==> src/rtl/cp_dispatch_unit.sv <==
// Coprocessor dispatch unit: one CPU request in flight, routed to a
// selected coprocessor channel, with timeout abort and a response hold.
module cp_dispatch_unit #(
  parameter int DATA_WIDTH     = 64,
  parameter int INST_WIDTH     = 32,
  parameter int CP_NUM         = 4,
  parameter int TIMEOUT_CYCLES = 256,
  localparam int SW            = $clog2(CP_NUM)
) (
  input  logic                         clk,
  input  logic                         rst,
  input  logic                         req_valid,
  output logic                         req_ready,
  input  logic [SW-1:0]                req_sel,
  input  logic [INST_WIDTH-1:0]        req_inst,
  input  logic [DATA_WIDTH-1:0]        req_data,
  input  logic [CP_NUM-1:0]            cp_en_mask,
  output logic                         rsp_valid,
  input  logic                         rsp_ready,
  output logic [DATA_WIDTH-1:0]        rsp_data,
  output logic                         rsp_exc,
  output logic [1:0]                   rsp_cause,
  output logic [CP_NUM-1:0]            cp_req_valid,
  input  logic [CP_NUM-1:0]            cp_req_ready,
  output logic [INST_WIDTH-1:0]        cp_inst,
  output logic [DATA_WIDTH-1:0]        cp_data,
  input  logic [CP_NUM-1:0]            cp_rsp_valid,
  input  logic [CP_NUM*DATA_WIDTH-1:0] cp_rsp_data,
  input  logic [CP_NUM-1:0]            cp_rsp_exc,
  output logic [15:0]                  timeout_count
);

  localparam int TW = $clog2(TIMEOUT_CYCLES);
  localparam logic [TW-1:0] TMAX = TW'(TIMEOUT_CYCLES - 1);

  localparam logic [1:0] C_OK  = 2'b00;
  localparam logic [1:0] C_EXC = 2'b01;
  localparam logic [1:0] C_SEL = 2'b10;
  localparam logic [1:0] C_TMO = 2'b11;

  typedef enum logic [1:0] {
    S_IDLE,
    S_ISSUE,
    S_WAIT,
    S_RESP
  } state_e;

  state_e state_q, state_d;

  logic [SW-1:0]         sel_q, sel_d;
  logic [INST_WIDTH-1:0] inst_q, inst_d;
  logic [DATA_WIDTH-1:0] data_q, data_d;
  logic [TW-1:0]         timer_q, timer_d;
  logic [DATA_WIDTH-1:0] rdata_q, rdata_d;
  logic [1:0]            cause_q, cause_d;
  logic [15:0]           tcnt_q, tcnt_d;

  logic                  ch_req_rdy;
  logic                  ch_rsp_vld;
  logic                  ch_rsp_exc;
  logic [DATA_WIDTH-1:0] ch_rsp_dat;
  logic                  sel_ok;

  // Selected-channel view; unselected channels are invisible to the FSM
  always_comb begin
    ch_req_rdy = 1'b0;
    ch_rsp_vld = 1'b0;
    ch_rsp_exc = 1'b0;
    ch_rsp_dat = '0;
    sel_ok     = 1'b0;
    for (int i = 0; i < CP_NUM; i++) begin
      if (sel_q == SW'(i)) begin
        ch_req_rdy = cp_req_ready[i];
        ch_rsp_vld = cp_rsp_valid[i];
        ch_rsp_exc = cp_rsp_exc[i];
        ch_rsp_dat = cp_rsp_data[i*DATA_WIDTH +: DATA_WIDTH];
      end
      if (req_sel == SW'(i)) begin
        sel_ok = cp_en_mask[i];
      end
    end
  end

  always_ff @(posedge clk or posedge rst) begin
    if (rst) begin
      state_q <= S_IDLE;
      sel_q   <= '0;
      inst_q  <= '0;
      data_q  <= '0;
      timer_q <= '0;
      rdata_q <= '0;
      cause_q <= C_OK;
      tcnt_q  <= '0;
    end else begin
      state_q <= state_d;
      sel_q   <= sel_d;
      inst_q  <= inst_d;
      data_q  <= data_d;
      timer_q <= timer_d;
      rdata_q <= rdata_d;
      cause_q <= cause_d;
      tcnt_q  <= tcnt_d;
    end
  end

  always_comb begin
    state_d = state_q;
    sel_d   = sel_q;
    inst_d  = inst_q;
    data_d  = data_q;
    timer_d = timer_q;
    rdata_d = rdata_q;
    cause_d = cause_q;
    tcnt_d  = tcnt_q;
    unique case (state_q)
      S_IDLE: begin
        if (req_valid) begin
          sel_d  = req_sel;
          inst_d = req_inst;
          data_d = req_data;
          if (sel_ok) begin
            state_d = S_ISSUE;
            timer_d = '0;
          end else begin
            state_d = S_RESP;
            rdata_d = '0;
            cause_d = C_SEL;
          end
        end
      end
      S_ISSUE, S_WAIT: begin
        timer_d = timer_q + TW'(1);
        // A response in the expiry cycle beats the timeout
        if (ch_rsp_vld && (state_q == S_WAIT || ch_req_rdy)) begin
          state_d = S_RESP;
          rdata_d = ch_rsp_dat;
          cause_d = ch_rsp_exc ? C_EXC : C_OK;
        end else if (timer_q == TMAX) begin
          state_d = S_RESP;
          rdata_d = '0;
          cause_d = C_TMO;
          if (tcnt_q != 16'hFFFF) begin
            tcnt_d = tcnt_q + 16'd1;
          end
        end else if (state_q == S_ISSUE && ch_req_rdy) begin
          state_d = S_WAIT;
        end
      end
      S_RESP: begin
        if (rsp_ready) begin
          state_d = S_IDLE;
        end
      end
      default: state_d = S_IDLE;
    endcase
  end

  always_comb begin
    req_ready    = (state_q == S_IDLE);
    rsp_valid    = (state_q == S_RESP);
    rsp_exc      = (cause_q != C_OK);
    cp_req_valid = '0;
    for (int i = 0; i < CP_NUM; i++) begin
      cp_req_valid[i] = (state_q == S_ISSUE) && (sel_q == SW'(i));
    end
  end

  assign rsp_data      = rdata_q;
  assign rsp_cause     = cause_q;
  assign cp_inst       = inst_q;
  assign cp_data       = data_q;
  assign timeout_count = tcnt_q;

endmodule

==> config.mk <==
export PLATFORM = asap7
export DESIGN_NAME = cp_dispatch_unit
export DESIGN_NICKNAME = d
export VERILOG_FILES = /design/src/rtl/cp_dispatch_unit.sv
export SDC_FILE = /design/constraint.sdc
export NUM_CORES = 1
export LEC_CHECK = 0
export BUFFER_PORTS_ARGS = -buffer_cell BUFx2_ASAP7_75t_R
export CORE_AREA = 1 1 13.5 26.1
export CORNER = BC
export CTS_BUF_LIST = BUFx16f_ASAP7_75t_R
export DETAILED_ROUTE_END_ITERATION = 7
export DIE_AREA = 0 0 14.5 27.1
export GPL_TIMING_DRIVEN = 0
export HOLD_SLACK_MARGIN = 3.0
export PLACE_DENSITY = 0.91
export SLEW_MARGIN = 5
export SYNTH_ARGS = -nofsm -noshare
export SYNTH_HDL_FRONTEND = slang
export SYNTH_SLANG_ARGS = --single-unit
==> constraint.sdc <==
# times in ps, capacitances in fF
create_clock -name clk -period 860 [get_ports clk]
set_input_delay 86 -clock clk [delete_from_list [all_inputs] [get_ports clk]]
set_output_delay 86 -clock clk [all_outputs]
set_load 0.5 [all_outputs]
==> flow_summary.toml, run 1 <==
[setup_path]
worstPathMaxFanout = 10
crit_required_ps = 774
crit_path_frequent_cell = "BUFx2"
crit_family = "buffers and inverters"
crit_path_end_kind = "primary output"
critical_path.max_stage_delay_ps = 41
r2r_slack_ps = 568
worst_ep_arrival_time_ps = 250
path_class = "reg -> out"
cpMaxStageDelayCell = "DFFASRHQNx1"
startpoint_type = "register"
path_cells = "BUFx2 > BUFx2 > BUFx2 > BUFx2 > OR3x1 > INVx1 > BUFx2"
cp_num_buf_inv = 6

[synthesis]
ys_warn_count = 1
synthTopCellsByArea = "DFFASRHQNx1 44%, AO21x1 9.0%, INVx1 8.7%, OA21x2 6.3%, OA211x2 5.2%"
synth.avg_cell_area_um2 = 0.1234
yosysTopAreaCell = "DFFASRHQNx1"
ys_seq_area_share_pct = 43.59
synthesis.area_um2 = 165.2
synth.top_cell.area_share_pct = 43.59
synth_cell_type_count = 32
yosys_register_bits = 190
syn_inst = 1339

[layout]
seqCellArea_um2 = 72.03
drive_gt1_share_pct = 48.47
area.growth.synth_to_final_pct = 37.97
multi_input_area_um2 = 71.31
antenna_cells = 0
final_cell_mix = "647 x BUFx2, 328 x INVx1, 190 x DFFASRHQNx1, 190 x TIEHIx1, 170 x AO21x1"
layout_commonest_cell = "BUFx2"
n_fill_cell = 1513
finish.utilization_pct = 73.57
final_area_um2 = 228.0
layout.nets = 2482

[sta]
finalClockSkew_ps = 6.365
relSlewSlack_pct = 61.18
setup_tns_ps = 0
finalCritPeriodShare_pct = 39.02
rsz0062_at_grt = "no"
setup_violations = 0
hold_viol = 0
slew_violations = 0
post-route-min-period_ps = 335.6
worst_slew_pin_slew_ps = 124.2
max_freq_ghz = 2.980
hold_ws_ps = 44.95

[die]
placementRows = 92
start_util_pct = 53.32
die_y_um = 27.10
core_um2 = 309.9
die_area_um2 = 393.0
pin_count = 559
die_w_um = 14.50

[clock_tree]
htree_levels = 4
cts.sinks = 190
cts-root-buf = "BUFx16f"
cts_buffer_depth = 2
cts_hold_buf = 0
ctsResizeCount = 0
path_clk_slew_ps = 11
clock_latency_ps = 49
cts_tree = "built"
cts_buffers = 17
cts_setup_buffers = 0

[pwr]
ir_drop_uv = 3067
power.density_mw_per_mm2 = 9961
leakage_nw = 117.8

[drt]
via_per_inst = 6.766
wirelength_um = 5470
ant_nets = 0
routedWlPerCell_um = 2.373
firstDrtPassIters = 4
vias = 15600
drt_iter0_drc = 417
drc = 0

[placement]
numPortBuffers = 558
hpwl_um = 4520
postPlaceCellArea_um2 = 220.5
gp_congestion = 0.7034

[grt]
grt.overflow.total = 0
grt_first_pass_wirelength_um = 8115
grt_max_degree = 57
grt_pass1_vias = 14790
gr-usage-all-layers_pct = 16.62

[status]
status = "completed"

[worst_hold_path]
min_path_type = "reg -> reg"

[run]
maxCapViolCount = 0
[state kept, by name, summed over array words and instances (netlist names)]
name           flops
timeout_count     16
timer_q            8
cp_data           64
cp_inst           32
rsp_cause          2
rsp_data          64
sel_q              2
state_q            2
[metrics by stage]
stage / std cells / power, mW / setup slack (ps)
floorplan: 1528 / 1.579 / 415.2
global placement: 2270 / 1.904 / 300.5
detailed placement: 2273 / 1.920 / 571.3
CTS: 2305 / 2.262 / 525.2
global route: 2305 / 2.333 / 515.9
finish: 2305 / 2.271 / 524.4
[cells in the mapped netlist]
| cell type | instances |
|---|---|
| INVx1 | 329 |
| DFFASRHQNx1 | 190 |
| AO21x1 | 170 |
| OA21x2 | 102 |
| BUFx2 | 89 |
| NAND2x1 | 79 |
| AND2x2 | 75 |
| OA211x2 | 74 |
| OR2x2 | 70 |
| AO32x1 | 65 |
| AND3x1 | 15 |
| NOR2x1 | 13 |
| OR3x1 | 11 |
| XNOR2x2 | 11 |
| AOI21x1 | 8 |
| BUFx6f | 6 |
| AND4x1 | 5 |
| OAI21x1 | 5 |
| OR4x1 | 3 |
| OR5x1 | 3 |
| AO211x2 | 2 |
| AO221x1 | 2 |
| AOI211x1 | 2 |
| NOR3x1 | 2 |
| AO21x2 | 1 |
| AOI221x1 | 1 |
| AOI22x1 | 1 |
| BUFx3 | 1 |
| OA22x2 | 1 |
| OA31x2 | 1 |
| OR4x2 | 1 |
| TIEHIx1 | 1 |
[where the power goes]
part | internal, mW | leakage, nW | total [mW] | switching (mW)
Combinational | 0.699 | 88.8 | 1.32 | 0.622
Clock | 0.192 | 6.57 | 0.342 | 0.151
Sequential | 0.556 | 22.5 | 0.607 | 0.0516
Total | 1.45 | 118 | 2.27 | 0.824
[area by class of cell]
cell class | instances | area share, %
clock inverters | 15 | 0.8698
repair buffers | 561 | 18.27
tie cells | 190 | 3.646
plain buffers | 96 | 3.268
flip-flops and latches | 190 | 31.60
well taps | 184 | 2.354
inverters | 329 | 6.326
clock buffers | 17 | 2.392
multi-input cells | 723 | 31.28
[final timing paths]
path,startpoint,end,cells past startpoint
max reg2reg,timer_q[0],timeout_count[2],8
max,sel_q[0],cp_req_valid[3],7
max in group asynchronous,rst,cp_data[59],4
min in group asynchronous,rst,rsp_data[2],2
min,rsp_cause[1],rsp_cause[1],1
min reg2reg,rsp_cause[1],rsp_cause[1],1
[worst reg2reg max path: stages (launching register included)]
cell and delay [ps]:
DFFASRHQNx1 55, OR5x1 48, OR4x2 44, NOR2x1 13
AO32x1 23, BUFx2 23, BUFx3 25, AND3x1 23
XNOR2x2 22
[layer usage]
layer	up-vias	wire, µm	part of all wire (%)	track usage (%)
M1	5657	-	-	-
M2	7984	1422	26	30.45
M3	1682	2663	49	35.02
M4	270	1079	20	10.01
M5	2	304	5.6	6.062
M6	0	0	0	0
M7	-	0	0	0
[kinds of logic after synthesis]
logic type	after synthesis	share of synthesized area (%)
xor+xnor	11	1.068
flops	190	43.59
simple gates	277	14.90
buf+inv	425	13.22
other cells	1	0.02647
compound gates	435	27.20
Power figures use the tool's default switching activity.
==> run 2: changes to the inputs <==
Settings changed: CORE_AREA 1 1 13.5 26.1 to 1 1 14 27.1, DIE_AREA 0 0 14.5 27.1 to 0 0 15 28.1, PLACE_DENSITY 0.91 to 0.86.
Clock period 860 ps to 320 ps, I/O delays scaled along.
==> run 2 against run 1 <==
  * Largest power group unchanged
  * Sequential share of layout area is 1.2 points lower
  * Critical endpoint is now timeout_count[2]
  * Worst setup slack worse by 490 ps
  * Cell count is 4.7% higher
==> flow_summary.toml, run 2 (synthesis gave the netlist of run 1 again) <==
[pwr]
clock_power_share_pct = 15.9
ir_drop_uv = 7253
switchingPower_mw = 2.235
p_int_mw = 3.923
leakage_nw = 122.5
power.share.sequential_pct = 26.5
switching_share_pct = 36.30
power_mw = 6.158
power.density_mw_per_mm2 = 25960
pwr-share-comb_pct = 57.6

[layout]
final_area_um2 = 237.2
layout_commonest_cell = "BUFx2"
stdcell_count = 2414
drive_gt1_share_pct = 50.81
final_cell_mix = "749 x BUFx2, 328 x INVx1, 190 x DFFASRHQNx1, 190 x TIEHIx1, 170 x AO21x1"
area.growth.synth_to_final_pct = 43.56
antenna_cells = 0
layout.nets = 2583

[setup_path]
startpoint_type = "register"
crit_path_end_kind = "register"
worstPathMaxFanout = 10
path_class = "reg -> reg"
worst_ep_arrival_time_ps = 318
worst-r2r-cell-count = 8
crit_required_ps = 350

[sta]
setup_tns_ps = 0
post-route-min-period_ps = 288.3
worst_slew_pin_slew_ps = 126.0
rsz0062_at_grt = "no"
hold_ws_ps = 6.273
relSlewSlack_pct = 60.63
finalClockSkew_ps = 6.292
max_freq_ghz = 3.468
slew_violations = 0
hold_viol = 0
finalCritPeriodShare_pct = 90.10
setup_violations = 0

[placement]
gp_congestion = 0.6379
numPortBuffers = 558
hpwl_um = 4067
placed_cells = 2280
postPlaceCellArea_um2 = 220.5

[die]
die_w_um = 15
die_y_um = 28.10
core_um2 = 335.9
die_area_um2 = 421.5
placementRows = 96
start_util_pct = 49.18
pin_count = 559

[run]
maxCapViolCount = 0

[clock_tree]
ctsResizeCount = 0
cts.sinks = 190
cts_tree = "built"
htree_levels = 4
cts_buffers = 17
clock_latency_ps = 49
cts_buffer_depth = 2
path_clk_slew_ps = 15
cts-root-buf = "BUFx16f"

[drt]
drt_iter0_drc = 280
m4_length_um = 1066
wl_m2_um = 1575
routedWlPerCell_um = 2.182
firstDrtPassIters = 5
via_per_inst = 6.495
wl_m3_um = 2432
ant_nets = 0
wirelength_um = 5267
vias = 15680
drc = 0

[grt]
grt.overflow.total = 0
grt_max_degree = 70
grt_pass1_vias = 14820
grt_first_pass_wirelength_um = 7962
gr-usage-all-layers_pct = 14.84

[status]
status = "completed"

[worst_hold_path]
min_path_type = "in -> reg"
min_path_cells = 3
## run 2: changes by cell type in the layout (fill, tap and decap cells not counted), sizes merged
cell | before | now
BUF | 674 | 775
INV | 341 | 334
CKINVDC | 3 | 10
## run 2: final cells by class
class                           count  area (µm²)
Fill cell                        1706       98.74
Sequential cell                   190       72.03
Multi-Input combinational cell    723       71.31
Timing Repair Buffer              662       48.76
Inverter                          329       14.43
Tie cell                          190       8.311
Buffer                             96       7.450
Tap cell                          192       5.599
Clock buffer                       17       5.453
Clock inverter                     15       3.849
## run 2: worst paths after layout
path	from	end	slack, ps
worst min-delay path	req_data[36]	cp_data[36]	6
max in group asynchronous	rst	rsp_data[32]	210
worst max register to register	timer_q[0]	timeout_count[2]	32
worst max-delay path	timer_q[0]	timeout_count[2]	32
worst min register to register	rsp_data[26]	rsp_data[26]	46
min in group asynchronous	rst	cp_data[15]	11
## run 2: critical path, cell delays in order (launching register included)
cell         delay, ps
DFFASRHQNx1         55
OR5x1               47
OR4x2               43
NOR2x1              13
AO32x1              20
BUFx2               21
BUFx3               24
AND3x1              22
XNOR2x2             21
## run 2: power groups by stage
stage / logic [mW] / registers [mW] / clock network, mW
floorplan: 2.59 / 1.64 / 0
global placement: 3.44 / 1.65 / 0
detailed placement: 3.48 / 1.65 / 0
CTS: 3.52 / 1.63 / 0.986
global route: 3.69 / 1.65 / 1.01
finish: 3.55 / 1.63 / 0.979
## run 2: per-stage QoR
step / worst slack (ps) / util [%]
2_1_floorplan: 57.35 / -
6_report: 31.67 / 70.61
3_3_place_gp: 38.50 / 65.43
5_1_grt: 23.75 / 70.61
3_5_place_dp: 40.14 / 65.63
4_1_cts: 30.26 / 70.61
## run 2: timing repair
item / in CTS / in global routing
endpoints found under the setup margin: 0 / 0
hold buffers: 102 / 0
setup buffers: 0 / 0
endpoints found under the hold margin: 112 / 0
## run 2: layer usage
metal	part of all wire [%]	vias up	GRT usage [%]
M6	0	0	0
M3	46	1593	28.87
M5	3.7	0	3.665
M7	0	-	0
M2	30	8020	30.67
M1	-	5859	-
M4	20	206	10.25
==> run 3: changes to the inputs <==
Settings changed: CAP_MARGIN from default to 20, CORE_AREA 1 1 14 27.1 to 1 1 13.5 26.1, DIE_AREA 0 0 15 28.1 to 0 0 14.5 27.1, PLACE_DENSITY 0.86 to 0.91.
Clock period 320 ps to 350 ps, I/O delays scaled along.
==> run 3 against run 2 <==
  * Sequential cell count did not move
  * Global-route usage rose by 2.6 points
  * Die area down 6.8%
  * Sequential power is 8% lower
  * Via count increased by 4.7%
  * Wire length is 9.7% higher
  * Combinational power fell by 7.3%
  * Fmax down 1.6%
  * Clock-buffer cell count is the same
  * Largest power group unchanged
==> flow_summary.toml, run 3 (synthesis gave the netlist of run 1 again) <==
[status]
status = "completed"

[setup_path]
path_cells = "OR5x1 > OR4x2 > NOR2x1 > AO32x1 > BUFx2 > BUFx3 > AND3x1 > XNOR2x2"
worst-r2r-cell-count = 8
r2r-start = "timer_q[0]"
r2r_slack_ps = 57
crit_path_end_kind = "register"
crit_family = "simple AND/OR/NAND/NOR gates"
cp.depth = 8
r2r-end = "timeout_count[2]"
worstPathMaxFanout = 10
startpoint_type = "register"
critical_path.max_stage_delay_ps = 55
path_class = "reg -> reg"
worst_ep_arrival_time_ps = 325
cpMaxStageDelayCell = "DFFASRHQNx1"
crit_required_ps = 382
cp_num_buf_inv = 2

[sta]
finalCritPeriodShare_pct = 83.75
max_freq_ghz = 3.411
slew_violations = 0
post-route-min-period_ps = 293.1
setup_tns_ps = 0
finalClockSkew_ps = 6.097
hold_viol = 0
worst_slew_pin_slew_ps = 164.2
setup_violations = 0
rsz0062_at_grt = "no"
relSlewSlack_pct = 48.69

[clock_tree]
cts.sinks = 190
ctsResizeCount = 0
cts_setup_buffers = 0
cts-root-buf = "BUFx16f"
cts_tree = "built"
cts_hold_buf = 104
clock_latency_ps = 51
cts_buffers = 17
cts_buffer_depth = 2
path_clk_slew_ps = 11
htree_levels = 4

[die]
die_y_um = 27.10
core_um2 = 309.9
die_w_um = 14.50
start_util_pct = 53.32
placementRows = 92
die_area_um2 = 393.0
pin_count = 559

[worst_hold_path]
min_path_type = "in -> async"

[layout]
stdcell_count = 2408
layout_commonest_cell = "BUFx2"
n_fill_cell = 1356
area.growth.synth_to_final_pct = 43.43
drive_gt1_share_pct = 50.85
layout.nets = 2585
final_area_um2 = 237.0
final_cell_mix = "751 x BUFx2, 328 x INVx1, 190 x DFFASRHQNx1, 190 x TIEHIx1, 170 x AO21x1"
antenna_cells = 0

[pwr]
power.share.sequential_pct = 26.3
ir_drop_uv = 7145
pwr-share-comb_pct = 58.0
clock_power_share_pct = 15.6
switching_share_pct = 36.86
p_int_mw = 3.584
switchingPower_mw = 2.092
leakage_nw = 122.4
power.density_mw_per_mm2 = 23950

[grt]
grt_pass1_vias = 15430
grt_max_degree = 68
gr-usage-all-layers_pct = 17.45
grt_first_pass_wirelength_um = 8545
grt.overflow.total = 0

[drt]
wirelength_um = 5778
ant_nets = 0
drt_iter0_drc = 334
via_per_inst = 6.814
drc = 0
firstDrtPassIters = 4
routedWlPerCell_um = 2.400
vias = 16410

[placement]
numPortBuffers = 558
postPlaceCellArea_um2 = 220.2
hpwl_um = 4539
placed_cells = 2272
gp_congestion = 0.6677

[run]
maxCapViolCount = 0
run 3: cell types whose count changed in the layout (fill, tap and decap cells not counted):
cell / previous run / this run
INVx3: 1 / 2
CKINVDCx5p33: 3 / 4
INVx11: 1 / 0
BUFx2: 749 / 751
CKINVDCx8: 3 / 2
run 3: worst max path at each step:
stage | from | end
CTS | timer_q[0] | timeout_count[2]
global route | timer_q[0] | timeout_count[2]
detailed placement | timer_q[0] | timeout_count[2]
global placement | rst | cp_data[57]
floorplan | timer_q[0] | timeout_count[2]
finish | timer_q[0] | timeout_count[2]
run 3: worst register-to-register path, stage by stage, from the launching register on:
cell and delay (ps):
DFFASRHQNx1 55, OR5x1 49, OR4x2 44, NOR2x1 15, AO32x1 24, BUFx2 23
BUFx3 25, AND3x1 23, XNOR2x2 22
run 3: per-stage QoR:
| step | power, mW | utilization, % | hold WS [ps] | worst slack (ps) |
|---|---|---|---|---|
| 6_report | 5.676 | 76.48 | 6.493 | 56.86 |
| 2_1_floorplan | 3.870 | - | 39.88 | 87.35 |
| 3_5_place_dp | 4.717 | 71.07 | 45.49 | 61.90 |
| 3_3_place_gp | 4.669 | 70.85 | 45.08 | 65.10 |
| 4_1_cts | 5.626 | 76.48 | 3.056 | 57.94 |
| 5_1_grt | 5.819 | 76.48 | 7.394 | 49.97 |
run 3: area by class of cell:
class	instances	area [µm²]	area share (%)
tie	190	8.311	3.507
clock buffer	17	5.453	2.301
inverter	329	14.43	6.091
timing repair buffer	664	48.90	20.63
multi-input combinational	723	71.31	30.09
buffer	96	7.450	3.144
tap	184	5.365	2.264
sequential	190	72.03	30.39
clock inverter	15	3.732	1.575
run 3: per-layer routing:
metal	up-vias	GRT usage (%)	wire [µm]
M5	0	5.055	247
M7	-	0	0
M1	5863	-	-
M2	8404	33.23	1524
M3	1880	37.40	2868
M4	261	9.657	1138
M6	0	0	0
run 3: power by group through the flow:
stage          Clock [mW]  Sequential (mW)  Combinational, mW
2_1_floorplan           0             1.50               2.37
3_3_place_gp            0             1.51               3.16
3_5_place_dp            0             1.51               3.21
4_1_cts             0.887             1.49               3.25
5_1_grt             0.909             1.51               3.40
6_report            0.886             1.50               3.29
